--- src/rtl/if_stage.sv ---
// Instruction-fetch stage: owns the PC, addresses instruction memory and
// captures the fetched word into the IF/ID register, honouring freeze and branch flush.
module if_stage #(
    parameter int unsigned         ADDR_W   = 32,
    parameter logic [ADDR_W-1:0]   RESET_PC = '0
) (
    input  logic              clk,
    input  logic              rst,
    input  logic              freeze,
    input  logic              branch_taken,
    input  logic [ADDR_W-1:0] branch_addr,
    output logic [ADDR_W-1:0] instru_addr,
    input  logic [31:0]       instru_in,
    output logic [ADDR_W-1:0] id_pc,
    output logic [31:0]       id_instru,
    output logic              id_valid
);

    logic [ADDR_W-1:0] pc;
    logic [ADDR_W-1:0] pc_plus4;
    logic [ADDR_W-1:0] branch_target;
    logic [ADDR_W-1:0] pc_next;

    assign pc_plus4      = pc + ADDR_W'(4);
    assign branch_target = {branch_addr[ADDR_W-1:2], 2'b00};

    // Branch outranks freeze: a resolved branch must never be lost to a stall.
    always_comb begin
        pc_next = pc_plus4;
        if (branch_taken) begin
            pc_next = branch_target;
        end else if (freeze) begin
            pc_next = pc;
        end
    end

    always_ff @(posedge clk or posedge rst) begin
        if (rst) begin
            pc <= RESET_PC;
        end else begin
            pc <= pc_next;
        end
    end

    always_ff @(posedge clk or posedge rst) begin
        if (rst) begin
            id_instru <= 32'b0;
            id_pc     <= '0;
            id_valid  <= 1'b0;
        end else if (branch_taken) begin
            id_instru <= 32'b0;
            id_pc     <= '0;
            id_valid  <= 1'b0;
        end else if (!freeze) begin
            id_instru <= instru_in;
            id_pc     <= pc_plus4;
            id_valid  <= 1'b1;
        end
    end

    // Memory address comes straight from the PC flop, never from an input.
    assign instru_addr = pc;

endmodule

--- config.mk ---
export PLATFORM = ihp-sg13g2
export DESIGN_NAME = if_stage
export DESIGN_NICKNAME = d
export VERILOG_FILES = /design/src/rtl/if_stage.sv
export SDC_FILE = /design/constraint.sdc
export NUM_CORES = 1
export LEC_CHECK = 0
export ABC_CLOCK_PERIOD_IN_PS = 2700
export CAP_MARGIN = 20
export CELL_PAD_IN_SITES_DETAIL_PLACEMENT = 1
export CELL_PAD_IN_SITES_GLOBAL_PLACEMENT = 1
export CORE_ASPECT_RATIO = 0.75
export CORE_MARGIN = 20
export CORE_UTILIZATION = 48
export CTS_CLUSTER_DIAMETER = 60
export CTS_CLUSTER_SIZE = 8
export DETAILED_ROUTE_END_ITERATION = 10
export DONT_BUFFER_PORTS = 1
export GPL_ROUTABILITY_DRIVEN = 0
export PLACE_DENSITY_LB_ADDON = 0.1
export SYNTH_ARGS = -nofsm -noshare
export SYNTH_HDL_FRONTEND = slang
export SYNTH_SLANG_ARGS = --single-unit
export TNS_END_PERCENT = 10
--- constraint.sdc ---
create_clock -name clk -period 2.7 [get_ports clk]
set_clock_uncertainty 0.1 [all_clocks]
set_input_delay 0.135 -clock clk [delete_from_list [all_inputs] [get_ports clk]]
set_output_delay 0.135 -clock clk [all_outputs]
set_load 0.02 [all_outputs]
==> results of run 1 <==
==> worst max-delay path, cell delays in order (launching register included) <==
cell and delay [ns]:
dfrbpq_1 0.33, nand3_1 0.44, nor4_2 0.39, buf_1 0.24, nand4_1 0.15, xor2_1 0.13, o21ai_1 0.09, dlygate4sd3_1 0.38
==> stage by stage <==
| step | instances | hold WS (ns) |
|---|---|---|
| finish | 679 | -0.00901 |
| global route | 679 | 0.0375 |
| CTS | 661 | 0.0117 |
| detailed placement | 531 | 0.141 |
| global placement | 531 | 0.137 |
| floorplan | 550 | 0.131 |
==> cell usage after synthesis <==
cell type  instances  area [µm²]
a21o_1             1        12.7
a21oi_1           60         544
a221oi_1           1        14.5
a22oi_1            1        10.8
and2_1             5        45.4
and3_1             5        63.5
and4_1             4        58.1
buf_1             38         276
buf_2             11        99.8
buf_4              5        72.6
buf_8              3        70.8
dfrbpq_1          94        4600
inv_1              9        49.0
mux2_1             2        36.3
nand2_1          128         929
nand2b_1           2        18.1
nand3_1           14         127
nand4_1           19         207
nor2_1            12        87.1
nor2b_1            2        18.1
nor3_1             8        72.6
nor4_1            14         152
nor4_2             3        65.3
o21ai_1           49         445
or3_1              1        12.7
or4_1              2        29.0
tielo              1        7.26
xnor2_1           26         377
xor2_1            29         421
==> area by class of cell <==
type                    instances  area [µm²]
fillers                      1062        6400
tie cells                       2        14.5
multi-input cells             388        3750
inverters                       9        49.0
flip-flops and latches         94        4600
clock inverters                 2        10.9
repair buffers                167        2220
clock buffers                  17         749
==> worst min path at each step <==
stage	startpoint	end	cells after the start
finish	branch_taken	id_pc[14]$_DFFE_PP0P_	3
global route	rst	id_pc[25]$_DFFE_PP0P_	1
CTS	branch_taken	id_pc[16]$_DFFE_PP0P_	3
detailed placement	branch_addr[12]	instru_addr[12]$_DFFE_PP0P_	2
global placement	branch_addr[21]	instru_addr[21]$_DFFE_PP0P_	2
floorplan	branch_addr[30]	instru_addr[30]$_DFFE_PP0P_	2
==> flip-flops by register name, indices dropped and copies added, names as in the netlist <==
signal / count
instru_addr: 30
id_pc: 31
id_valid: 1
id_instru: 32
==> per-layer routing <==
metal | vias up | share of wire, % | global-route usage, %
Metal1 | 2182 | - | -
Metal5 | - | 0.0041 | 0
Metal2 | 2151 | 55 | 25.9
Metal3 | 50 | 44 | 15.5
Metal4 | 2 | 1.1 | 0.118
==> power groups by stage <==
stage / Combinational, mW / Sequential [mW] / Clock (mW)
global placement: 0.174 / 2.15 / 0
finish: 0.327 / 2.13 / 1.32
CTS: 0.312 / 2.13 / 1.33
floorplan: 0.182 / 2.11 / 0
detailed placement: 0.181 / 2.15 / 0
global route: 0.355 / 2.14 / 1.37
==> kinds of logic (layout without fill, tap and decap cells) <==
family / Yosys count / in the layout / share of synthesized area (%)
mux: 2 / 2 / 0.407
simple gates: 219 / 219 / 21.1
xor+xnor: 55 / 55 / 8.94
compound gates: 112 / 112 / 11.5
buf+inv: 66 / 195 / 6.36
other cells: 1 / 2 / 0.0813
flops: 94 / 94 / 51.6
==> timing repair <==
item | CTS | global route
endpoints found under the hold margin | 78 | 0
hold buffers | 111 | 0
gates resized for setup | 0 | 0
==> results.json, run 1 <==
{
  "grt_start_max_net_pins": 63,
  "cap_violations": 0,
  "metal3WireLength_um": 10700,
  "timing.final.ws_setup_ns": 0.328,
  "ys_types": 29,
  "cts_sinks": 94,
  "finalPower_mw": 3.77,
  "port-buffer-count": 0,
  "finalCriticalPeriod_ns": 2.37,
  "grt_usage_pct": 10.0,
  "setup_viol": 0,
  "seq_power_share_pct": 56.5,
  "place_area_um2": 8690,
  "drive_gt1_share_pct": 3.09,
  "die_h_um": 158,
  "cts-root-buf": "buf_8",
  "cp.required_ns": 2.78,
  "diodes": 0,
  "min_period_over_period_pct": 87.8,
  "worstPathArrival_ns": 2.45,
  "nNetsFinal": 747,
  "p_switching_uw": 716,
  "cts_max_path_buffers": 2,
  "clk_latency_ns": 0.30,
  "power_density_nw_per_um2": 331,
  "synthToLayoutAreaGrowth_pct": 27.7,
  "setup.worst_path.end": "instru_addr[21]$_DFFE_PP0P_",
  "io_pins": 165,
  "grt_pass1_vias": 4559,
  "synthesis.area_um2": 8930,
  "layout_commonest_cell": "nand2_1",
  "ir_drop_uv": 5980,
  "final_core_util_pct": 64.0,
  "holdWs_ns": -0.00901,
  "slew_viol_final": 0,
  "hold_viol_final": 3,
  "final_cell_mix": "nand2_1, dlygate4sd3_1, dfrbpq_1, a21oi_1, buf_1",
  "syn_avg_cell_area_um2": 16.3,
  "core_um2": 17800,
  "worst_pin_slew_ns": 0.429,
  "status": "finished with violations",
  "drt-metal2-wl_um": 13300,
  "clockPowerShare_pct": 34.9,
  "ys_seq_elements": 94,
  "dieArea_um2": 31200,
  "violations": "negative hold slack, max-fanout violations",
  "dr.pass1.iters": 4,
  "critPathLaunchType": "flip-flop",
  "p_sw_share_pct": 19.0,
  "htreeDepth": 4,
  "num_vias": 4385,
  "critPathMaxFanout": 8,
  "r2r_setup_slack_ns": 0.33,
  "p_comb_share_pct": 8.7,
  "die_w_um": 197,
  "hp-class": "input port to flip-flop",
  "seq_area_frac_synth_pct": 51.6,
  "design_area_um2": 11400,
  "reg2reg_from": "instru_addr[2]$_DFFE_PP0P_",
  "fmax_mhz": 422,
  "dpl.hpwl_um": 15400,
  "p_leak_nw": 429,
  "dp_slack_ns": 0.720,
  "final_antenna_net_count": 0,
  "path_clk_slew_ns": 0.03,
  "wl_per_cell_um": 35.7,
  "vias_per_cell": 6.46,
  "startpoint": "instru_addr[2]$_DFFE_PP0P_",
  "cts_made_buffers": 17,
  "post-cts-setup-buffer-count": 0,
  "route.metal4.wl_um": 266,
  "drtIter0Drc": 164,
  "relSlewSlack_pct": 82.9,
  "p_int_mw": 3.06,
  "rsz0062_at_grt": "false",
  "gr-total-overflow": 0,
  "synth_cells": 549,
  "rr_endpoint": "instru_addr[21]$_DFFE_PP0P_",
  "start_util_pct": 50.2,
  "crit_type": "flip-flop to flip-flop",
  "drc": 0,
  "grt_antenna_before_repair": 0,
  "end_kind": "flip-flop",
  "fin_setup_tns_ns": 0,
  "std_cell_rows": 30,
  "drt_wl_total_um": 24300,
  "r2r_cells": 7,
  "tap_cells": 0,
  "yosys_warnings": 1,
  "grt_pass1_wl_um": 35200,
  "cts_tree": "done",
  "drv_fanout": 1
}
(Power assumes the default switching activity.)
==> run 2, diff against run 1 <==
- CORE_MARGIN: 20 -> unset
==> run 2 against run 1 <==
Effect of this change:
- the flow finishes with violations (max-fanout violations)
- maximum frequency rose by 10%
- count of clock-buffer cells in the layout did not move
- setup slack improved by 0.22 ns
- flip-flop and latch count did not move
- combinational power fell by 10%
- sequential share of layout area rose by 1.6 points
==> results.json, run 2 (synthesized netlist as in run 1, its figures left out) <==
{
  "worstPathArrival_ns": 2.23,
  "finalCriticalPeriod_ns": 2.16,
  "start_util_pct": 50.2,
  "timing.final.ws_setup_ns": 0.545,
  "cts_tree": "done",
  "final_cell_mix": "nand2_1, dfrbpq_1, dlygate4sd3_1, buf_1, a21oi_1",
  "hp-class": "input port to flip-flop",
  "power_density_nw_per_um2": 340,
  "path_clk_slew_ns": 0.03,
  "r2r_cells": 7,
  "hold_path_depth": 3,
  "htreeDepth": 4,
  "route.metal4.wl_um": 380,
  "place_area_um2": 8690,
  "core_um2": 17800,
  "fin_setup_tns_ns": 0,
  "drc": 0,
  "fmax_mhz": 464,
  "drv_fanout": 1,
  "dp.cells": 531,
  "cts_resized": 0,
  "dp_slack_ns": 0.868,
  "rsz0062_at_grt": "false",
  "fillCellCount": 1085,
  "largest_reg_flops": 32,
  "cp.required_ns": 2.77,
  "die_w_um": 192,
  "top_register": "id_instru",
  "dieArea_um2": 29500,
  "cts_max_path_buffers": 2,
  "crit_type": "flip-flop to flip-flop",
  "hold_viol_final": 0,
  "cap_violations": 0,
  "grt_start_max_net_pins": 105,
  "p_leak_nw": 447,
  "relSlewSlack_pct": 87.2,
  "cts-root-buf": "buf_8",
  "status": "finished with violations",
  "end_kind": "flip-flop",
  "holdWs_ns": 0.00727,
  "rr_endpoint": "instru_addr[31]$_DFFE_PP0P_",
  "cts_made_buffers": 17,
  "final_antenna_net_count": 0,
  "cts_sinks": 94,
  "tap_cells": 0,
  "critPathMaxFanout": 8,
  "nNetsFinal": 725,
  "die_h_um": 153,
  "layout_commonest_cell": "nand2_1",
  "drtIter0Drc": 247,
  "slew_viol_final": 0,
  "critPathLaunchType": "flip-flop",
  "gr-total-overflow": 0,
  "post-cts-setup-buffer-count": 0,
  "clk_latency_ns": 0.29,
  "io_pins": 165,
  "holdBufCountCts": 82,
  "setup_viol": 0,
  "min_period_over_period_pct": 79.8,
  "synthToLayoutAreaGrowth_pct": 22.9,
  "diodes": 0,
  "grt_pass1_wl_um": 33300,
  "drt_wl_total_um": 23000,
  "grt_usage_pct": 9.90,
  "drive_gt1_share_pct": 3.04,
  "design_area_um2": 11000,
  "dpl.hpwl_um": 15000,
  "reg2reg_from": "instru_addr[10]$_DFFE_PP0P_",
  "wl_per_cell_um": 34.9,
  "r2r_setup_slack_ns": 0.54,
  "ir_drop_uv": 4060,
  "min_from": "freeze",
  "std_cell_rows": 30,
  "grt_pass1_vias": 4385,
  "violations": "max-fanout violations",
  "num_vias": 4283,
  "worst_pin_slew_ns": 0.320,
  "dr.pass1.iters": 4,
  "port-buffer-count": 0,
  "min_to": "id_pc[31]$_DFFE_PP0P_",
  "grt_antenna_before_repair": 0,
  "metal3WireLength_um": 10200,
  "fin_cells": 657,
  "vias_per_cell": 6.52,
  "drt-metal2-wl_um": 12400
}
[run 2: cell types whose count changed in the layout (fill, tap and decap cells not counted)]
cell,previous run,this run
buf_2,1,0
buf_1,55,63
dlygate4sd3_1,111,82
[run 2: per-stage QoR]
stage / total power, mW / utilization [%]
5_1_grt: 3.84 / 61.6
6_report: 3.73 / 61.6
3_3_place_gp: 2.32 / 48.8
3_5_place_dp: 2.33 / 48.8
2_1_floorplan: 2.29 / -
4_1_cts: 3.75 / 60.6
[run 2: per-layer routing]
layer   track usage [%]  vias up  share of wire (%)
Metal1                -     2141                  -
Metal2             24.7     2097                 54
Metal3             15.8       45                 44
Metal4                0        0                1.7
Metal5                0        -                  0
[run 2: worst max-delay path, cell delays in order (launching register included)]
cell and delay (ns):
dfrbpq_1 0.32, nand4_1 0.36, nor4_2 0.32, buf_1 0.23
nand3_1 0.11, mux2_1 0.14, nand2b_1 0.08, dlygate4sd3_1 0.37
[run 2: how the worst max path moves through the flow]
stage	slack, ns	cells past startpoint	end	start
global route	0.35	7	instru_addr[31]$_DFFE_PP0P_	instru_addr[10]$_DFFE_PP0P_
finish	0.54	7	instru_addr[31]$_DFFE_PP0P_	instru_addr[10]$_DFFE_PP0P_
global placement	0.90	6	instru_addr[21]$_DFFE_PP0P_	instru_addr[10]$_DFFE_PP0P_
floorplan	0.64	1	id_instru[0]$_DFFE_PP0P_	rst
CTS	0.07	5	instru_addr[31]$_DFFE_PP0P_	branch_taken
detailed placement	0.87	6	instru_addr[22]$_DFFE_PP0P_	instru_addr[10]$_DFFE_PP0P_
[run 2: cell type report]
type | instances | area, µm² | area share, %
clock buffer | 17 | 749 | 6.83
clock inverter | 2 | 10.9 | 0.0992
sequential | 94 | 4600 | 42.0
timing repair buffer | 145 | 1800 | 16.4
multi-input combinational | 388 | 3750 | 34.1
inverter | 9 | 49.0 | 0.447
tie | 2 | 14.5 | 0.132
[run 2: report_power, final]
part / total [mW] / internal (mW) / switching (mW)
combinational: 0.294 / 0.147 / 0.147
sequential: 2.13 / 1.99 / 0.140
clock: 1.31 / 0.888 / 0.421
total: 3.73 / 3.03 / 0.707
==> run 3, diff against run 2 <==
- ABC_CLOCK_PERIOD_IN_PS: 2700 -> 2100
- clock period: 2.7 -> 2.1 ns (I/O delays scaled with it)
==> run 3 against run 2 <==
Effect of this change:
- the run ends with negative hold slack, max-fanout violations unresolved
- via count grew 5.3%
- critical path depth unchanged
- die area unchanged
- wire length is 8.1% higher
- hold slack got worse by 0.019 ns
==> results.json, run 3 (synthesized netlist as in run 1, its figures left out) <==
{
  "status": "finished with violations",
  "fin_setup_tns_ns": 0,
  "dr.pass1.iters": 4,
  "power_density_nw_per_um2": 416,
  "r2r_setup_slack_ns": 0.11,
  "min_from": "branch_taken",
  "hold_path_depth": 3,
  "port-buffer-count": 0,
  "synthToLayoutAreaGrowth_pct": 31.4,
  "r2r_cells": 7,
  "fmax_mhz": 503,
  "p_comb_share_pct": 9.2,
  "cap_violations": 0,
  "grt_antenna_before_repair": 0,
  "start_util_pct": 50.2,
  "die_w_um": 192,
  "p_leak_nw": 405,
  "fillCellCount": 1079,
  "wl_per_cell_um": 35.3,
  "multi_input_area_um2": 3750,
  "cts_made_buffers": 17,
  "clk_latency_ns": 0.30,
  "grt_usage_pct": 10.6,
  "finalCriticalPeriod_ns": 1.99,
  "largest_reg_flops": 32,
  "drv_fanout": 2,
  "layout.area.seq_um2": 4610,
  "grt_pass1_wl_um": 35300,
  "dp_slack_ns": 0.340,
  "gr-total-overflow": 0,
  "crit_type": "flip-flop to flip-flop",
  "nNetsFinal": 771,
  "p_switching_uw": 937,
  "cts_max_path_buffers": 2,
  "min_to": "instru_addr[31]$_DFFE_PP0P_",
  "tap_cells": 0,
  "die_h_um": 153,
  "cts-root-buf": "buf_8",
  "rsz0062_at_grt": "true",
  "worst_pin_slew_ns": 0.462,
  "min_period_over_period_pct": 94.7,
  "path_clk_slew_ns": 0.03,
  "holdWs_ns": -0.0118,
  "htreeDepth": 4,
  "hp-class": "input port to flip-flop",
  "drt_wl_total_um": 24800,
  "num_vias": 4510,
  "violations": "negative hold slack, max-fanout violations",
  "hold_viol_final": 1,
  "drtIter0Drc": 259,
  "core_um2": 17800,
  "critPathMaxFanout": 7,
  "dpl.hpwl_um": 15400,
  "critPathLaunchType": "flip-flop",
  "p_sw_share_pct": 19.2,
  "p_int_mw": 3.95,
  "std_cell_rows": 30,
  "io_pins": 165,
  "seq_power_share_pct": 55.9,
  "rr_endpoint": "instru_addr[11]$_DFFE_PP0P_",
  "top_register": "id_instru",
  "final_antenna_net_count": 0,
  "drive_gt1_share_pct": 3.56,
  "setup_viol": 0,
  "drc": 0,
  "timing.final.ws_setup_ns": 0.112,
  "dieArea_um2": 29500,
  "slew_viol_final": 0,
  "diodes": 0,
  "relSlewSlack_pct": 81.6,
  "reg2reg_from": "instru_addr[3]$_DFFE_PP0P_",
  "cts_sinks": 94,
  "finalPower_mw": 4.89,
  "ir_drop_uv": 4260,
  "vias_per_cell": 6.42,
  "cp.required_ns": 2.18,
  "final_core_util_pct": 65.9,
  "cts_tree": "done",
  "end_kind": "flip-flop",
  "final_cell_mix": "nand2_1, dlygate4sd3_1, dfrbpq_1, a21oi_1, buf_1",
  "grt_start_max_net_pins": 73,
  "grt_pass1_vias": 4694,
  "worstPathArrival_ns": 2.07,
  "clockPowerShare_pct": 34.8
}
## run 3: cell count changes in the layout (fill, tap and decap cells not counted), sizes merged
cell and delta:
dlygate4sd3 +46
## run 3: area by class of cell
| class | count | area share, % |
|---|---|---|
| multi-input cells | 388 | 31.9 |
| inverters | 9 | 0.418 |
| clock inverters | 2 | 0.0928 |
| repair buffers | 191 | 21.8 |
| flip-flops and latches | 94 | 39.3 |
| clock buffers | 17 | 6.39 |
| tie cells | 2 | 0.124 |
## run 3: through the flow
| stage | area, µm² | std cells |
|---|---|---|
| 5_1_grt | 11700 | 703 |
| 3_3_place_gp | 8760 | 540 |
| 4_1_cts | 11400 | 672 |
| 2_1_floorplan | 8930 | 550 |
| 6_report | 11700 | 703 |
| 3_5_place_dp | 8760 | 540 |
## run 3: what timing repair did
item                                    CTS  global route
endpoints found under the setup margin    0             8
hold buffers                            113            15
endpoints found under the hold margin    80            28
gates resized for setup                   0             2
setup buffers                             0             3
## run 3: power by group through the flow
stage | Clock (mW) | Sequential [mW] | Combinational [mW]
finish | 1.70 | 2.73 | 0.451
global route | 1.78 | 2.75 | 0.491
CTS | 1.71 | 2.73 | 0.409
detailed placement | 0 | 2.75 | 0.250
global placement | 0 | 2.75 | 0.238
floorplan | 0 | 2.71 | 0.234
## run 3: worst max-delay path by stage
stage | startpoint | endpoint | slack [ns] | depth (start not counted)
after global placement | instru_addr[2]$_DFFE_PP0P_ | instru_addr[21]$_DFFE_PP0P_ | 0.40 | 6
after floorplan | rst | id_instru[0]$_DFFE_PP0P_ | 0.07 | 1
after global routing | instru_addr[7]$_DFFE_PP0P_ | instru_addr[26]$_DFFE_PP0P_ | -0.01 | 6
after CTS | branch_taken | instru_addr[5]$_DFFE_PP0P_ | 0.03 | 4
final | instru_addr[3]$_DFFE_PP0P_ | instru_addr[11]$_DFFE_PP0P_ | 0.11 | 7
after detailed placement | instru_addr[2]$_DFFE_PP0P_ | instru_addr[16]$_DFFE_PP0P_ | 0.34 | 6
## run 3: per-layer routing
layer   global-route usage, %  vias to the layer above  wire [µm]
Metal5                      0                        -         20
Metal4                      0                        2        536
Metal1                      -                     2228          -
Metal2                   27.0                     2193      13400
Metal3                   16.4                       87      10800
## run 3: worst max-delay path, cell delays in order, from the launching register on
cell           delay, ns
dfrbpq_1            0.32
nand3_1             0.22
buf_1               0.20
nor4_2              0.31
nand2b_1            0.13
xor2_1              0.12
o21ai_1             0.10
dlygate4sd3_1       0.38
